--- config.mk ---
export PLATFORM = ihp-sg13g2
export DESIGN_NAME = sram_controller
export DESIGN_NICKNAME = d
export VERILOG_FILES = /design/src/rtl/sram_controller.sv
export SDC_FILE = /design/constraint.sdc
export NUM_CORES = 1
export LEC_CHECK = 0
export BUFFER_PORTS_ARGS = -buffer_cell sg13g2_buf_2
export CAP_MARGIN = 20
export CORE_MARGIN = 22
export CORE_UTILIZATION = 24
export CTS_CLUSTER_SIZE = 6
export DETAILED_ROUTE_END_ITERATION = 16
export GPL_TIMING_DRIVEN = 1
export PLACE_DENSITY = 0.45
export SYNTH_ARGS = -nofsm -noshare
export SYNTH_HDL_FRONTEND = slang
export SYNTH_SLANG_ARGS = --single-unit
--- constraint.sdc ---
create_clock -name clk -period 1.2 [get_ports clk]
set_clock_uncertainty 0.15 [all_clocks]
set_input_delay 0.12 -clock clk [delete_from_list [all_inputs] [get_ports clk]]
set_output_delay 0.12 -clock clk [all_outputs]
set_load 0.03 [all_outputs]
--- src/rtl/sram_controller.sv ---
// rtl/sram_controller.sv - 32-bit word access sequencer for a 16-bit asynchronous SRAM (optional read buffer: SRAM_READ_BUFFER_EN)
module sram_controller #(
    parameter int BASE_ADDR   = 1024,
    parameter int WAIT_CYCLES = 2,
    parameter int SRAM_AW     = 18
) (
    input  logic               clk,
    input  logic               rst,
    input  logic               rd_en,
    input  logic               wr_en,
    input  logic [31:0]        address,
    input  logic [31:0]        write_data,
    output logic [31:0]        read_data,
    output logic               ready,
    output logic [SRAM_AW-1:0] sram_addr,
    output logic [15:0]        sram_dq_out,
    input  logic [15:0]        sram_dq_in,
    output logic               sram_dq_oe,
    output logic               sram_we_n,
    output logic               sram_oe_n
);

    typedef enum logic [1:0] {
        S_IDLE = 2'd0,
        S_LOW  = 2'd1,
        S_HIGH = 2'd2,
        S_DONE = 2'd3
    } state_t;

    // Word index width: one address bit is spent on the half-word select.
    localparam int          IW        = SRAM_AW - 1;
    localparam logic [3:0]  LP_RELOAD = 4'(WAIT_CYCLES - 1);

    state_t          r_state;
    logic [3:0]      r_cnt;
    logic            r_is_wr;
    logic [IW-1:0]   r_idx;
    logic [15:0]     r_low;
    logic [31:0]     r_read_data;
    logic [SRAM_AW-1:0] r_addr;
    logic [15:0]     r_dq_out;
    logic            r_dq_oe;
    logic            r_we_n;
    logic            r_oe_n;

    logic            w_req;
    logic [31:0]     w_offset;
    logic [IW-1:0]   w_word_idx;
    logic            w_last;

    assign w_req      = rd_en | wr_en;
    assign w_offset   = address - 32'(BASE_ADDR);
    // Byte offset to word index; the cast drops address[1:0] and wraps out-of-range words.
    assign w_word_idx = IW'(w_offset >> 2);
    assign w_last     = (r_cnt == 4'd0);

`ifdef SRAM_READ_BUFFER_EN
    logic            r_buf_valid;
    logic [IW-1:0]   r_buf_idx;
    logic [31:0]     r_buf_data;
    logic            w_hit;

    // A pure read (a simultaneous write wins) that matches the buffered word.
    assign w_hit = rd_en & ~wr_en & r_buf_valid & (r_buf_idx == w_word_idx);

    // Buffer fill on read completion; write-through update when a write hits the buffered word.
    always_ff @(posedge clk) begin
        if (rst) begin
            r_buf_valid <= 1'b0;
            r_buf_idx   <= '0;
            r_buf_data  <= 32'h0;
        end else if (r_state == S_HIGH && w_last) begin
            if (!r_is_wr) begin
                r_buf_valid <= 1'b1;
                r_buf_idx   <= r_idx;
                r_buf_data  <= {sram_dq_in, r_low};
            end else if (r_buf_valid && r_buf_idx == r_idx) begin
                r_buf_data  <= write_data;
            end
        end
    end
`endif

    // Access sequencer: state, wait counter, read capture and registered SRAM pins.
    always_ff @(posedge clk) begin
        if (rst) begin
            r_state     <= S_IDLE;
            r_cnt       <= 4'd0;
            r_is_wr     <= 1'b0;
            r_idx       <= '0;
            r_low       <= 16'h0;
            r_read_data <= 32'h0;
            r_addr      <= '0;
            r_dq_out    <= 16'h0;
            r_dq_oe     <= 1'b0;
            r_we_n      <= 1'b1;
            r_oe_n      <= 1'b1;
        end else begin
            case (r_state)
                S_IDLE: begin
`ifdef SRAM_READ_BUFFER_EN
                    if (w_hit) begin
                        r_state     <= S_DONE;
                        r_read_data <= r_buf_data;
                    end else
`endif
                    if (w_req) begin
                        // Operation and word index are frozen here for the whole access.
                        r_state  <= S_LOW;
                        r_cnt    <= LP_RELOAD;
                        r_is_wr  <= wr_en;
                        r_idx    <= w_word_idx;
                        r_addr   <= {w_word_idx, 1'b0};
                        r_dq_out <= wr_en ? write_data[15:0] : 16'h0;
                        r_dq_oe  <= wr_en;
                        r_we_n   <= ~wr_en;
                        r_oe_n   <= wr_en;
                    end
                end
                S_LOW: begin
                    if (w_last) begin
                        if (!r_is_wr) begin
                            r_low <= sram_dq_in;
                        end
                        r_state  <= S_HIGH;
                        r_cnt    <= LP_RELOAD;
                        r_addr   <= {r_idx, 1'b1};
                        r_dq_out <= r_is_wr ? write_data[31:16] : 16'h0;
                    end else begin
                        r_cnt    <= r_cnt - 4'd1;
                        r_dq_out <= r_is_wr ? write_data[15:0] : 16'h0;
                    end
                end
                S_HIGH: begin
                    if (w_last) begin
                        // Both halves land in read_data together so it never shows a torn word.
                        if (!r_is_wr) begin
                            r_read_data <= {sram_dq_in, r_low};
                        end
                        r_state  <= S_DONE;
                        r_dq_out <= 16'h0;
                        r_dq_oe  <= 1'b0;
                        r_we_n   <= 1'b1;
                        r_oe_n   <= 1'b1;
                    end else begin
                        r_cnt    <= r_cnt - 4'd1;
                        r_dq_out <= r_is_wr ? write_data[31:16] : 16'h0;
                    end
                end
                S_DONE: begin
                    // Never accept a request here; the requester sees ready=1 first.
                    r_state <= S_IDLE;
                end
                default: begin
                    r_state <= S_IDLE;
                end
            endcase
        end
    end

    // Pipeline freeze: low while a request waits in IDLE or a phase is running.
    always_comb begin
        ready = 1'b1;
        case (r_state)
            S_IDLE:  ready = ~w_req;
            S_LOW:   ready = 1'b0;
            S_HIGH:  ready = 1'b0;
            S_DONE:  ready = 1'b1;
            default: ready = 1'b1;
        endcase
    end

    assign read_data   = r_read_data;
    assign sram_addr   = r_addr;
    assign sram_dq_out = r_dq_out;
    assign sram_dq_oe  = r_dq_oe;
    assign sram_we_n   = r_we_n;
    assign sram_oe_n   = r_oe_n;

endmodule

--- ihp-sg13g2_excerpts/config.mk ---
# Excerpt of ihp-sg13g2/config.mk
# A value set with ?= is a default, which the design's own settings replace.
export DONT_USE_CELLS += \
sg13g2_lgcp_1 \
sg13g2_sighold \
sg13g2_slgcp_1 \
sg13g2_dfrbp_2
export IO_PLACER_V ?= Metal2
export IO_PLACER_H ?= Metal3
export CORE_MARGIN ?= 17.5
export PLACE_DENSITY ?= 0.65
export MIN_ROUTING_LAYER    ?= Metal2
export MAX_ROUTING_LAYER    ?= Metal5
--- ihp-sg13g2_excerpts/tech.lef ---
# Excerpt of ihp-sg13g2/lef/sg13g2_tech.lef
LAYER Metal1
  TYPE ROUTING ;
  DIRECTION HORIZONTAL ;
  PITCH 0.42 ;
  WIDTH 0.16 ;
END Metal1
LAYER Metal2
  TYPE ROUTING ;
  DIRECTION VERTICAL ;
  PITCH 0.48 ;
  WIDTH 0.20 ;
END Metal2
LAYER Metal3
  TYPE ROUTING ;
  DIRECTION HORIZONTAL ;
  PITCH 0.42 ;
  WIDTH 0.20 ;
END Metal3
LAYER Metal4
  TYPE ROUTING ;
  DIRECTION VERTICAL ;
  PITCH 0.48 ;
  WIDTH 0.20 ;
END Metal4
LAYER Metal5
  TYPE ROUTING ;
  DIRECTION HORIZONTAL ;
  PITCH 0.42 ;
  WIDTH 0.20 ;
END Metal5
# Excerpt of ihp-sg13g2/lef/sg13g2_stdcell.lef
SITE CoreSite
  CLASS CORE ;
  SIZE 0.48 BY 3.78 ;
END CoreSite
--- ihp-sg13g2_excerpts/setRC.tcl ---
# Excerpt of ihp-sg13g2/setRC.tcl
# Resistance in kohm and capacitance in pF, per um of wire. Final timing uses extracted values instead.
set_layer_rc -layer Metal2 -resistance 2.53519E-03 -capacitance 1.69121E-04
set_layer_rc -layer Metal3 -resistance 1.54329E-03 -capacitance 1.82832E-04
set_layer_rc -layer Metal4 -resistance 6.31424E-04 -capacitance 1.66454E-04
set_layer_rc -layer Metal5 -resistance 6.84051E-04 -capacitance 8.57431E-05
set_wire_rc -signal -resistance 2.07259E-03 -capacitance 1.73072E-04
set_wire_rc -clock -resistance 2.48603E-03 -capacitance 1.44812E-04
--- ihp-sg13g2_excerpts/cells.lib ---
/* Excerpt of the cell library that the flow read, with its values unchanged. Cells: for some kinds
   of gate, the type with the most total area after synthesis of the first run. It also covers part
   of the worst setup path after synthesis of the first run. Delay tables are given for some arcs of
   that path, cut to the rows and columns near its slews and loads. Other cells, attributes and
   tables are omitted. */
/* ihp-sg13g2/lib/sg13g2_stdcell_typ_1p20V_25C.lib */
library (sg13g2_stdcell_typ_1p20V_25C) {
  delay_model : table_lookup;
  capacitive_load_unit (1,pf);
  leakage_power_unit : "1pW";
  time_unit : "1ns";
  voltage_unit : "1V";
  input_threshold_pct_fall : 50;
  input_threshold_pct_rise : 50;
  nom_temperature : 25;
  nom_voltage : 1.2;
  output_threshold_pct_fall : 50;
  output_threshold_pct_rise : 50;
  slew_lower_threshold_pct_fall : 20;
  slew_lower_threshold_pct_rise : 20;
  slew_upper_threshold_pct_fall : 80;
  slew_upper_threshold_pct_rise : 80;
  operating_conditions (sg13g2_stdcell_typ_1p20V_25C) {
    process : 1;
    temperature : 25;
    voltage : 1.2;
  }
  lu_table_template (TIMING_DELAY_7x7ds1) {
    variable_1 : input_net_transition;
    variable_2 : total_output_net_capacitance;
  }
  cell (sg13g2_a21oi_2) {
    area : 14.5152;
    cell_leakage_power : 228.946;
    pin (Y) {
      direction : "output";
      function : "!((A1*A2)+B1)";
      timing () {
        related_pin : "A1";
        timing_sense : negative_unate;
        timing_type : combinational;
        cell_rise (TIMING_DELAY_7x7ds1) {
          index_1 ("0.0186, 0.0966");
          index_2 ("0.001, 0.0468");
          values ( \
            "0.0426892, 0.17852", \
            "0.0672979, 0.210893" \
          );
        }
      }
    }
    pin (A1) {
      direction : "input";
      capacitance : 0.00581304;
    }
    pin (A2) {
      direction : "input";
      capacitance : 0.00608028;
    }
    pin (B1) {
      direction : "input";
      capacitance : 0.00564011;
    }
  }
  cell (sg13g2_dfrbpq_1) {
    area : 48.9888;
    cell_leakage_power : 510.516;
    pin (Q) {
      direction : "output";
      function : "IQ";
      timing () {
        related_pin : "CLK";
        timing_sense : non_unate;
        timing_type : rising_edge;
        cell_fall (TIMING_DELAY_7x7ds1) {
          index_1 ("0.0186, 0.0966");
          index_2 ("0.001, 0.0234");
          values ( \
            "0.154285, 0.209118", \
            "0.191894, 0.246853" \
          );
        }
      }
    }
    pin (CLK) {
      direction : "input";
      capacitance : 0.00276968;
    }
    pin (D) {
      direction : "input";
      capacitance : 0.00141962;
    }
    pin (RESET_B) {
      direction : "input";
      capacitance : 0.00508666;
    }
    ff (IQ,IQN) {
      clear : "RESET_B'";
      clocked_on : "CLK";
      next_state : "D";
    }
  }
  cell (sg13g2_nand2_1) {
    area : 7.2576;
    cell_leakage_power : 81.2456;
    pin (Y) {
      direction : "output";
      function : "!(A*B)";
    }
    pin (A) {
      direction : "input";
      capacitance : 0.00288593;
    }
    pin (B) {
      direction : "input";
      capacitance : 0.00297812;
    }
  }
  cell (sg13g2_nor2_1) {
    area : 7.2576;
    cell_leakage_power : 82.9235;
    pin (Y) {
      direction : "output";
      function : "!(A+B)";
    }
    pin (A) {
      direction : "input";
      capacitance : 0.00304068;
    }
    pin (B) {
      direction : "input";
      capacitance : 0.00291906;
    }
  }
  cell (sg13g2_nor3_2) {
    area : 16.3296;
    pin (Y) {
      direction : "output";
      function : "!(A+B+C)";
      timing () {
        related_pin : "C";
        timing_sense : negative_unate;
        timing_type : combinational;
        cell_rise (TIMING_DELAY_7x7ds1) {
          index_1 ("0.0186, 0.0966");
          index_2 ("0.001, 0.0468");
          values ( \
            "0.0462979, 0.253526", \
            "0.0695274, 0.282839" \
          );
        }
      }
    }
    pin (A) {
      direction : "input";
      capacitance : 0.00575969;
    }
    pin (B) {
      direction : "input";
      capacitance : 0.0057518;
    }
    pin (C) {
      direction : "input";
      capacitance : 0.00557185;
    }
  }
  cell (sg13g2_o21ai_1) {
    area : 9.072;
    cell_leakage_power : 126.64;
    pin (Y) {
      direction : "output";
      function : "!((A1+A2)*B1)";
    }
    pin (A1) {
      direction : "input";
      capacitance : 0.00337155;
    }
    pin (A2) {
      direction : "input";
      capacitance : 0.0033406;
    }
    pin (B1) {
      direction : "input";
      capacitance : 0.00320963;
    }
  }
  cell (sg13g2_or4_1) {
    area : 14.5152;
    pin (X) {
      direction : "output";
      function : "(A+B+C+D)";
      timing () {
        related_pin : "B";
        timing_sense : positive_unate;
        timing_type : combinational;
        cell_fall (TIMING_DELAY_7x7ds1) {
          index_1 ("0.0186, 0.0966");
          index_2 ("0.001, 0.0234");
          values ( \
            "0.181325, 0.268258", \
            "0.207851, 0.294941" \
          );
        }
      }
    }
    pin (A) {
      direction : "input";
      capacitance : 0.00258785;
    }
    pin (B) {
      direction : "input";
      capacitance : 0.00249715;
    }
    pin (C) {
      direction : "input";
      capacitance : 0.00246439;
    }
    pin (D) {
      direction : "input";
      capacitance : 0.00238229;
    }
  }
}
* Word level (Yosys, flattened, before mapping)
Cells that the tools add are included.
** Storage, ports and cells
- Logic and storage cells :: 64
- Register bits after elaboration :: 109
- Output and inout port bits :: 70
** Cells by class
- Add/subtract/negate cells :: 2
- Multiplexer cells :: 26
- Equal/unequal tests :: 7
- Reduce and logical (&&, ||, !) cells :: 14
- Bitwise operators :: 4
** Operator list (count)
- $mux 16 :: 6
- $pmux 16 s3 :: 1
- $mux 18 :: 2
- $pmux 18 s2 :: 1
- $sub 19x11->19 const B :: 1
- $reduce_and 3->1 :: 6
- $mux 4 :: 3
- $pmux 4 s3 :: 1
- $ne 2x2->1 const B :: 4
- $pmux 2 s4 :: 1
- $mux 2 :: 3
- $pmux 1 s2 :: 3
- $eq 2x2->1 const B :: 2
- $logic_not 4->1 :: 1
- $mux 1 :: 4
- $reduce_and 2->1 :: 2
- $reduce_bool 2->1 :: 2
- $sub 4x1->4 const B :: 1
- $not 1->1 :: 3
- $pmux 1 s3 :: 1
- $reduce_bool 3->1 :: 1
- $eq 2x1->1 const B :: 1
- $logic_not 2->1 :: 1
- $reduce_or 2->1 :: 1
- $or 1x1->1 :: 1

* Longest topological paths before layout
Gate-level depths: netlist of the first run.
- Depth after elaboration :: 3
- Depth in mapped cells :: 8

* Least setup slack after synthesis of the first run
No wires, ideal clock.
- Path type :: register to register
- From :: reg r_cnt[1]
- To :: reg r_read_data[13], in the netlist read_data[13]
- Library setup time :: 0.128 ns
- Clock period less this slack :: 1.228 ns
- Slack :: -0.028 ns
- Stages on the path, launching flop included :: 7
- Required time :: 0.922 ns
- Arrival time :: 0.949 ns
- Path through :: dfrbpq_1 or4_1 buf_4 nor3_2 buf_8 nand2_2 a21oi_2
** Between the ends
- Longest elaborated chain between the ends :: 2
** RTL lines
- from (decl) :: RTL line 35 : logic [3:0] r_cnt;
- from (signal assigned) :: RTL line 130 : r_cnt <= r_cnt - 4'd1;
- from (signal assigned) :: RTL line 146 : r_cnt <= r_cnt - 4'd1;
- $logic_not 4->1 :: RTL line 55 : assign w_last = (r_cnt == 4'd0);
- $reduce_and 3->1 (no line)
- to (signal assigned) :: RTL line 138 : r_read_data <= {sram_dq_in, r_low};
- to (decl) :: RTL line 39 : logic [31:0] r_read_data;
Every way passes these cells.
A chain may end at the register's enable or synchronous reset.

* Worst setup path after layout of the first run
- From :: reg r_cnt[1]
- To :: reg r_dq_out[14], in the netlist sram_dq_out[14]
** Between the ends
- Longest elaborated chain between the ends :: 3
** RTL lines
- $logic_not 4->1 * :: RTL line 55
- $mux 16 (on tied branches) :: RTL line 135, 121
- $pmux 16 s3 * :: RTL line 99 : case (r_state)
- to (signal assigned) :: RTL line 114 : r_dq_out <= wr_en ? write_data[15:0] : 16'h0;
- to (signal assigned) :: RTL line 131 : r_dq_out <= r_is_wr ? write_data[15:0] : 16'h0;
- to (signal assigned) :: RTL line 147 : r_dq_out <= r_is_wr ? write_data[31:16] : 16'h0;
- to (decl) :: RTL line 41 : logic [15:0] r_dq_out;
Every way passes the cells marked *; elsewhere a longest branch is shown, timed or not.

* Cells and area after synthesis of the first run, for the excerpt's cell types
** Cells by type
- dfrbpq_1 :: count 109, area 5339.8 um^2
- nand2_1 :: count 84, area 609.6 um^2
- a21oi_2 :: count 40, area 580.6 um^2
- o21ai_1 :: count 37, area 335.7 um^2
- nor2_1 :: count 45, area 326.6 um^2
- nor3_2 :: count 2, area 32.7 um^2
- or4_1 :: count 2, area 29.0 um^2
- types not in the excerpt (27) :: count 335, area 3503.5 um^2
- total :: count 654, area 10757.4 um^2

* Cell delays on the worst setup path before layout of the first run
No wires, ideal clock.
** Launch
- Path type :: register to register
- Clock arrival at the launching flip-flop :: 0.0000 ns
** Arcs
- dfrbpq_1 :: arc CLK to Q, edge in and out rise to fall, input transition 0.0000 ns, load 0.0202 pF, arc delay 0.1922 ns, arrival at the output 0.1922 ns
- or4_1 :: arc B to X, edge in and out fall to fall, input transition 0.0694 ns, load 0.0036 pF, arc delay 0.2085 ns, arrival at the output 0.4007 ns
- buf_4 :: arc A to X, edge in and out fall to fall, input transition 0.0439 ns, load 0.0283 pF, arc delay 0.0936 ns, arrival at the output 0.4942 ns
- nor3_2 :: arc C to Y, edge in and out fall to rise, input transition 0.0369 ns, load 0.0323 pF, arc delay 0.1944 ns, arrival at the output 0.6887 ns
- buf_8 :: arc A to X, edge in and out rise to rise, input transition 0.2358 ns, load 0.0595 pF, arc delay 0.1569 ns, arrival at the output 0.8455 ns
- nand2_2 :: arc B to Y, edge in and out rise to fall, input transition 0.0511 ns, load 0.0059 pF, arc delay 0.0546 ns, arrival at the output 0.9002 ns
- a21oi_2 :: arc A1 to Y, edge in and out fall to rise, input transition 0.0351 ns, load 0.0014 pF, arc delay 0.0491 ns, arrival at the output 0.9493 ns
** End of the path
- Arrival time :: 0.9493 ns
- Required time :: 0.9217 ns
- Slack :: -0.0276 ns

==> impl_metrics.tcl, run 1 <==
set metrics [dict create \
    r2r-end "sram_dq_out[14]" \
    cts_sinks 109 \
    setup_tns_ns -4.99 \
    clock.fmax_mhz 777 \
    root_buffer "buf_8" \
    wl_per_cell_um 23.9 \
    crit_path_start "r_cnt[1]" \
    rrSetupSlack_ns -0.09 \
    ff2ff_path_depth 6 \
    holdCritStartpoint "wr_en" \
    multi_input_area_sq_um 5030 \
    violations "fanout limit, setup timing" \
    fill_cells 2824 \
    min_path_cells 4 \
    die_area_sq_um 65400 \
    crit_path_max_fanout 8 \
    start_util_pct 24.5 \
    finalCritPeriodShare_pct 107 \
    worst_pin_slew_ns 0.253 \
    power_density_nw_per_um2 794 \
    htree_levels 4 \
    cts_made_buffers 17 \
    drive_above_1_share_pct 38.9 \
    grt_pass1_vias 5878 \
    grt_overflow 0 \
    ys_warn_count 1 \
    clkTransAtPathRegs_ns 0.03 \
    via_count 5406 \
    io_buffers 138 \
    stdcell_count 1093 \
    fanout_violations 1 \
    seq_area_sq_um 5350 \
    crit_required_ns 1.23 \
    cts_max_path_buffers 2 \
    rows 55 \
    drtIter0Drc 144 \
    layout_min_cycle_time_ns 1.29 \
    placedCellCount 966 \
    syn_inst 654 \
    critical_path_class "flop to flop" \
    synth_area_leaders "dfrbpq_1, nand2_1, a21oi_2" \
    final_nets 1164 \
    slew-limit-headroom_pct 89.9 \
    yosys.area.top_type "dfrbpq_1" \
    rsz0062_at_grt "yes" \
    report.final.slew_viol_count 0 \
    antenna_cells 0 \
    grtUsageTotal_pct 5.37 \
    synth_top_area_share_pct 49.6 \
    coreArea_sq_um 43900 \
    r2r_start "r_cnt[1]" \
    start_kind "flop" \
    antenna_left 0 \
    holdPathEnd "r_is_wr" \
    viasPerCell 4.95 \
    n_tap_cell 0 \
    finalWirelength_um 26100 \
    syn_area_per_cell_sq_um 16.4 \
    crit_path_top_delay_cell "or4_1" \
    die_h_um 256 \
    layout_setup_ws_ns -0.0865 \
    synth.distinct_cells 34 \
    dr.pass1.iters 4 \
    grt_max_degree 17 \
    clk_latency_ns 0.31 \
    setup_viol 102 \
    maxCapViolCount 0 \
    path_cells "or4_1 > buf_8 > a22oi_1 > buf_4 > or2_1 > a221oi_1" \
    dp_hpwl_um 19800 \
    gp_congestion 0.512 \
    grt_antenna_before_repair 0 \
    die_w_um 256 \
    hp-class "primary input to flop" \
    status "finished with violations" \
    netlist_area_sq_um 10800 \
    grt_pass1_wl_um 39900 \
    drc_errors 0 \
    cp-end-kind "flop" \
    io_pins 154 \
    slowest_delay_ns 0.27 \
    yosysSeqAreaShare_pct 49.6 \
    ys_seq_elements 109 \
    finalHoldViolations 0 \
    p_leak_nw 1810 \
    area_growth_pct 56.7 \
    cts_tree "built" \
    arrival_ns 1.31 \
    peakVddDrop_mv 7.68 \
]
## critical path, delay by kind of cell (launching register included)
family | cells | cell delay, ns
AOI/OAI and AO/OA | 2 | 0.20
buffers and inverters | 2 | 0.27
DFF | 1 | 0.19
and+or+nand+nor | 2 | 0.35
## timing repair
item / in CTS / in global routing
pin swaps: 82 / 31
setup buffers: 19 / 15
hold buffers: 67 / 0
endpoints found under the hold margin: 80 / 0
setup endpoints to repair: 96 / 107
resized for setup: 92 / 70
## per-stage QoR
stage | cell area (sq um) | hold WS (ns) | setup WS, ns | utilization [%] | total power, mW
CTS | 16300 | 0.00630 | -0.0885 | 37.1 | 13.2
detailed placement | 13600 | 0.131 | -0.103 | 31.1 | 9.20
global placement | 13600 | 0.129 | -0.0957 | 31.1 | 9.20
global route | 16900 | 0.0114 | -0.172 | 38.4 | 14.1
floorplan | 11600 | 0.0692 | -0.0242 | - | 7.93
finish | 16900 | 0.0272 | -0.0865 | 38.4 | 13.4
## sequential cells by signal (all words and copies together), names as in the netlist
signal and flops:
r_cnt 4, r_idx 17, r_is_wr 1, r_low 16
r_state 2, read_data 32, sram_addr 18, sram_dq_oe 1
sram_dq_out 16, sram_oe_n 1, sram_we_n 1
## worst max-delay path by stage
stage | end | slack (ns)
final | sram_dq_out[14] | -0.09
after global routing | ready | -0.17
after CTS | sram_dq_out[4] | -0.09
after detailed placement | sram_dq_out[2] | -0.10
after global placement | sram_dq_out[1] | -0.1
after floorplan | read_data[13] | -0.02
## where the power goes
| part | total (mW) | internal, mW | switching (mW) |
|---|---|---|---|
| combinational | 4.24 | 2.26 | 1.98 |
| clock | 3.28 | 2.12 | 1.16 |
| sequential | 5.87 | 5.67 | 0.201 |
| total | 13.4 | 10.0 | 3.34 |
## cells in the mapped netlist (all sizes together)
master and instances:
nand2 124, dfrbpq 109, a21oi 81, buf 61
nor2 46, o21ai 37, nand3 29, and2 24
or2 23, nor3 21, inv 19, a221oi 16
nor2b 15, mux2 12, nand2b 8, nor4 7
a22oi 4, nand3b 4, and3 3, xor2 3
or4 2, xnor2 2, a21o 1, nand4 1
or3 1, tiehi 1
## final cells by class
| cell class | count | area share (%) |
|---|---|---|
| clock inverters | 3 | 0.0969 |
| inverters | 19 | 0.613 |
| repair buffers | 360 | 28.1 |
| flip-flops and latches | 109 | 31.7 |
| tie cells | 109 | 4.69 |
| clock buffers | 29 | 4.96 |
| multi-input cells | 464 | 29.9 |
## cell families after synthesis
family | count (synthesis) | share of synthesized area, %
and+or+nand+nor | 308 | 25.3
xor gates and xnor gates | 5 | 0.675
AOI/OAI and AO/OA | 139 | 14.7
muxes | 12 | 2.02
other | 1 | 0.0675
buffers and inverters | 80 | 7.61
DFF | 109 | 49.6
## cells in the final DEF (no fill, tap or decap), drive strengths merged
cell and n:
mux2 12, o21ai 37, tiehi 109, or2 23, nand2 124, xor2 3, nor3 21, nand3 29
nor2 46, nand4 1, a21o 1, nor4 7, nor2b 15, xnor2 2, nand2b 8, and3 3
nand3b 4, or3 1, a221oi 16, a21oi 81, buf 322, dfrbpq 109, and2 24, or4 2
inv 22, dlygate4sd3 67, a22oi 4
## routing by layer
metal	vias to the layer above	GRT usage (%)	routed length, um
Metal5	-	0	0
Metal4	0	0	66
Metal3	18	9.13	12200
Metal2	2346	12.7	13800
Metal1	3042	-	-
(Power assumes the default switching activity.)
==> inputs of run 2 (changes only) <==
- ABC_AREA: not set -> 1
- PLACE_DENSITY: 0.45 -> 0.46
==> run 2 against run 1 <==
Against the previous run: the run still ends with fanout limit, setup timing unresolved; core utilization rose by 0.36 points; first-iteration DRC count rose by 50%; design area fell by 9.5%; largest power group unchanged; critical endpoint is now r_low[10]; highest routed layer unchanged; die area fell by 8.7%; final cell count fell by 2.7%.
==> impl_metrics.tcl, run 2 <==
set metrics [dict create \
    status "finished with violations" \
    violations "fanout limit, setup timing" \
    antenna_cells 0 \
    yosys.cell_count.top_type "o21ai_1" \
    start_kind "flop" \
    crit_path_top_delay_cell "dfrbpq_2" \
    yosys.area.top_type "dfrbpq_1" \
    layout_setup_ws_ns -0.146 \
    grtUsageTotal_pct 5.32 \
    crit_required_ns 1.23 \
    io_pins 154 \
    p_total_mw 12.7 \
    maxCapViolCount 0 \
    rsz0062_at_grt "yes" \
    min_path_cells 6 \
    p_leak_nw 1610 \
    cts_sinks 109 \
    area_growth_pct 58.4 \
    slowest_delay_ns 0.18 \
    critical_path_class "flop to flop" \
    viasPerCell 4.89 \
    clock.fmax_mhz 743 \
    die_w_um 244 \
    synth_top_area_share_pct 55.5 \
    coreArea_sq_um 39300 \
    cp-end-kind "flop" \
    power_density_nw_per_um2 835 \
    htree_levels 4 \
    layout_min_cycle_time_ns 1.35 \
    syn_inst 630 \
    report.final.slew_viol_count 0 \
    antenna_left 0 \
    gp_congestion 0.494 \
    drive_above_1_share_pct 26.5 \
    setup_viol 73 \
    hp-class "primary input to flop" \
    via_count 5196 \
    dr.pass1.iters 4 \
    arrival_ns 1.38 \
    drtIter0Drc 216 \
    largest_reg_flops 32 \
    die_area_sq_um 59700 \
    dp_hpwl_um 17900 \
    fill_cells 2536 \
    crit_path_max_fanout 8 \
    synth_area_leaders "dfrbpq_1, o21ai_1, a21oi_1" \
    holdPathEnd "r_idx[11]" \
    die_h_um 244 \
    finalWirelength_um 23600 \
    synthTopCellsByCount "o21ai_1, a21oi_1, inv_1" \
    p_clk_share_pct 24.2 \
    r2r_start "r_cnt[0]" \
    crit_family "simple AND/OR/NAND/NOR gates" \
    grt_overflow 0 \
    start_util_pct 24.5 \
    r2r-end "r_low[10]" \
    peakVddDrop_mv 10.7 \
    drc_errors 0 \
    ys_seq_elements 109 \
    wl_per_cell_um 22.2 \
    cts_made_buffers 17 \
    p_seq_share_pct 47.4 \
    cts_max_path_buffers 2 \
    grt_pass1_vias 5484 \
    yosysSeqAreaShare_pct 55.5 \
    n_tap_cell 0 \
    p_comb_share_pct 28.4 \
    synth.distinct_cells 25 \
    clk_latency_ns 0.30 \
    crit_buf_inv 4 \
    layout_common_cells "buf_2, o21ai_1, inv_1" \
    seq_area_sq_um 5350 \
    fanout_violations 1 \
    swShare_pct 25.0 \
    final_common_cell "buf_2" \
    worst_pin_slew_ns 0.226 \
    grt_antenna_before_repair 0 \
    final_nets 1146 \
    cpMostUsedCell "buf_8" \
    grt_max_degree 17 \
    path_cells "nor2_2 > nand3_1 > nor2_2 > buf_2 > nand2_2 > buf_8 > buf_8 > buf_8 > o21ai_1 > a21oi_1" \
    io_buffers 138 \
    syn_area_per_cell_sq_um 15.3 \
    slew-limit-headroom_pct 91.0 \
    holdCritStartpoint "address[12]" \
    root_buffer "buf_8" \
    rrSetupSlack_ns -0.15 \
    utilization_pct 38.8 \
    synth_ff_type "dfrbpq_1" \
    finalCritPeriodShare_pct 112 \
    ff2ff_path_depth 10 \
    finalHoldViolations 0 \
    clkTransAtPathRegs_ns 0.03 \
    grt_pass1_wl_um 36000 \
    netlist_area_sq_um 9630 \
    internal_power_mw 9.55 \
    power.switching_mw 3.18 \
    ys_warn_count 1 \
    multi_input_area_sq_um 3330 \
    cts_tree "built" \
    rows 52 \
]
==> run 2: changes by cell type after synthesis, sizes merged, moves of 8 or more <==
cell / delta
nor2b: -13
o21ai: +99
buf: -21
a21oi: +41
nand3: -8
a221oi: -15
and2: -24
nand2: -89
nor2: -18
inv: +104
mux2: -12
nor3: -18
or2: -23
==> run 2: layout make-up <==
| cell class | count | share of cell area, % |
|---|---|---|
| Sequential cell | 109 | 35.1 |
| Timing Repair Buffer | 345 | 28.4 |
| Multi-Input combinational cell | 357 | 21.9 |
| Tie cell | 109 | 5.19 |
| Clock buffer | 17 | 4.91 |
| Inverter | 123 | 4.51 |
| Clock inverter | 3 | 0.107 |
==> run 2: metrics by stage <==
stage	setup slack, ns	TNS [ns]	hold WS, ns	area, sq um	std cells
after global placement	-0.120	-4.18	0.126	12300	932
after global routing	-0.218	-11.37	0.0478	15300	1063
after CTS	-0.0861	-3.07	0.00832	14800	1044
after floorplan	0.000969	0	0.0694	10400	738
after detailed placement	-0.126	-4.62	0.128	12300	932
final	-0.146	-6.20	0.0367	15300	1063
==> run 2: kinds of logic after synthesis <==
logic type	after synthesis	share of synthesized area, %
buffers and inverters	163	11.0
DFF	109	55.5
other	1	0.0754
xor gates and xnor gates	6	0.905
and+or+nand+nor	91	7.88
AOI/OAI and AO/OA	260	24.6
==> run 2: worst max-delay path by stage <==
stage / slack (ns) / depth (start not counted) / to / start
global route: -0.22 / 10 / r_low[10] / r_cnt[0]
floorplan: 0.001 / 8 / sram_dq_out[10] / r_state[1]
global placement: -0.12 / 8 / sram_dq_out[8] / r_cnt[1]
detailed placement: -0.13 / 8 / sram_dq_out[8] / r_cnt[1]
finish: -0.15 / 10 / r_low[10] / r_cnt[0]
CTS: -0.09 / 9 / read_data[27] / r_cnt[1]
==> run 2: what timing repair did <==
action / 4_1_cts / 5_1_grt
setup buffers: 25 / 26
setup endpoints to repair: 83 / 109
pin swaps: 13 / 36
endpoints found under the hold margin: 81 / 0
resized for setup: 60 / 48
hold buffers: 68 / 0
==> run 2: layer usage <==
metal,wire length (um),GRT usage [%]
Metal5,0,0
Metal4,330,0.178
Metal3,10500,8.50
Metal2,12900,13.1
==> run 2: power by group through the flow <==
stage / sequential (mW) / clock [mW] / combinational [mW]
floorplan: 6.43 / 0 / 1.22
global placement: 6.07 / 0 / 2.80
detailed placement: 6.08 / 0 / 2.80
CTS: 6.04 / 3.20 / 3.35
global route: 6.09 / 3.33 / 3.96
finish: 6.04 / 3.09 / 3.61
==> run 2: tightest hold or removal path: cells and delay by family <==
kind / cells / cell delay (ns)
compound gates: 1 / 0.04
xor+xnor: 1 / 0.09
buf+inv: 2 / 0.09
simple gates: 2 / 0.10
==> inputs of run 3 (changes only) <==
- BUFFER_PORTS_ARGS: -buffer_cell sg13g2_buf_2 -> not set
- CORE_UTILIZATION: 24 -> 56
- DONT_BUFFER_PORTS: not set -> 1
- PLACE_DENSITY: 0.46 -> 0.8
==> run 3 against run 2 <==
Against the previous run: the run still ends with fanout limit, setup timing unresolved; core utilization grew 40 points; wire length rose by 10%; global-route usage rose by 5.0 points; clock-buffer cell count unchanged; clock power fell by 39%; die area decreased by 49%; sequential share of layout area up 5.5 points; via count rose by 5.7%; sequential power is 8.3% higher; non-clock buffer count fell by 155; register-to-register slack worse by 0.06 ns; fmax is 4.3% lower.
==> impl_metrics.tcl, run 3 (synthesized netlist as in run 2, its figures left out) <==
set metrics [dict create \
    status "finished with violations" \
    violations "fanout limit, setup timing" \
    clkTransAtPathRegs_ns 0.04 \
    io_buffers 0 \
    hp-class "primary input to flop" \
    largest_reg_flops 32 \
    min_path_cells 5 \
    via_count 5494 \
    grt_use_metal2_pct 27.8 \
    antenna_left 0 \
    antenna_cells 0 \
    utilization_pct 78.5 \
    grt_pass1_wl_um 36000 \
    finalHoldViolations 0 \
    cts_tree "built" \
    grt_max_degree 17 \
    coreArea_sq_um 16800 \
    area_growth_pct 36.8 \
    grt_overflow 0 \
    drtIter0Drc 409 \
    grt_pass1_vias 5172 \
    maxCapViolCount 0 \
    final_cell_area_sq_um 13200 \
    gp_congestion 0.573 \
    viasPerCell 6.05 \
    rsz0062_at_grt "yes" \
    report.final.slew_viol_count 0 \
    p_total_mw 11.1 \
    finalCritPeriodShare_pct 117 \
    critical_path_class "flop to flop" \
    dp_hpwl_um 15900 \
    wl_per_cell_um 28.8 \
    final_nets 991 \
    grt_antenna_before_repair 0 \
    arrival_ns 1.47 \
    io_pins 154 \
    stdcell_count 908 \
    die_area_sq_um 30700 \
    ff2ff_path_depth 8 \
    crit_required_ns 1.26 \
    cp-end-kind "flop" \
    start_util_pct 57.4 \
    slew-limit-headroom_pct 91.5 \
    dr.pass1.iters 4 \
    placedCellCount 793 \
    use_metal3_pct 13.8 \
    crit_path_max_fanout 7 \
    grtUsageTotal_pct 10.3 \
    cts_sinks 109 \
    clk_latency_ns 0.33 \
    worst_pin_slew_ns 0.214 \
    fill_cells 613 \
    cts_made_buffers 17 \
    p_leak_nw 342 \
    final_common_cell "o21ai_1" \
    peakVddDrop_mv 8.98 \
    hold_ws_ns 0.0268 \
    setup_viol 90 \
    die_h_um 175 \
    power_density_nw_per_um2 841 \
    htree_levels 4 \
    dp_slack_ns -0.0882 \
    rows 34 \
    dpl_cell_area_sq_um 10900 \
    layout_min_cycle_time_ns 1.41 \
    drive_above_1_share_pct 13.7 \
    setup_tns_ns -9.84 \
    grtUsagemetal4_pct 1.35 \
    drc_errors 0 \
    cts_max_path_buffers 2 \
    clock.fmax_mhz 711 \
    fanout_violations 1 \
    root_buffer "buf_4" \
    die_w_um 175 \
    start_kind "flop" \
    layout_common_cells "o21ai_1, inv_1, a21oi_1, tiehi, dfrbpq_1" \
    n_tap_cell 0 \
    finalWirelength_um 26100 \
    busiest_layer "Metal2" \
    layout_setup_ws_ns -0.207 \
]
[run 3: cell types whose count changed in the layout (fill, tap and decap cells not counted), moves of 3 or more]
cell / previous run / this run
nand2_1: 22 / 28
buf_16: 25 / 3
a21oi_1: 112 / 109
buf_2: 168 / 23
nand2_2: 13 / 7
buf_8: 32 / 39
a21oi_2: 10 / 13
buf_4: 7 / 11
[run 3: final cells by class]
class	instances	area (sq um)	share of cell area, %
Timing Repair Buffer	190	2600	19.7
Clock inverter	3	16.3	0.124
Inverter	123	693	5.26
Multi-Input combinational cell	357	3330	25.3
Tie cell	109	791	6.01
Sequential cell	109	5350	40.6
Clock buffer	17	392	2.98
[run 3: worst paths after layout]
path | from | endpoint | slack (ns)
hold reg to reg | r_idx[13] | r_idx[13] | 0.15
setup / recovery | r_cnt[1] | sram_dq_out[2] | -0.21
setup reg to reg | r_cnt[1] | sram_dq_out[2] | -0.21
hold / removal | rd_en | r_is_wr | 0.03
[run 3: what timing repair did]
item / in CTS / in global routing
hold buffers: 68 / 0
hold endpoints to repair: 97 / 0
gates cloned: 0 / 0
resized for setup: 26 / 61
pin swaps: 6 / 21
setup buffers: 20 / 11
setup endpoints to repair: 64 / 95
[run 3: power by group]
group	total [mW]	internal [mW]	switching, mW
Combinational	2.65	1.19	1.46
Clock	1.89	1.01	0.879
Sequential	6.54	5.83	0.705
Total	11.1	8.04	3.04
[run 3: worst max-delay path, stage by stage, from the launching register on]
cell and delay (ns):
dfrbpq_1 0.19, nor2_2 0.07, nand3_1 0.15, nor2_2 0.14, a21oi_2 0.11, buf_8 0.12, o21ai_1 0.07, nand3_1 0.19
a21oi_1 0.09
[run 3: metal layers]
layer   vias up  wire, um
Metal1     2600         -
Metal5        -        27
Metal3      348      9640
Metal4        6      2490
Metal2     2540     14000
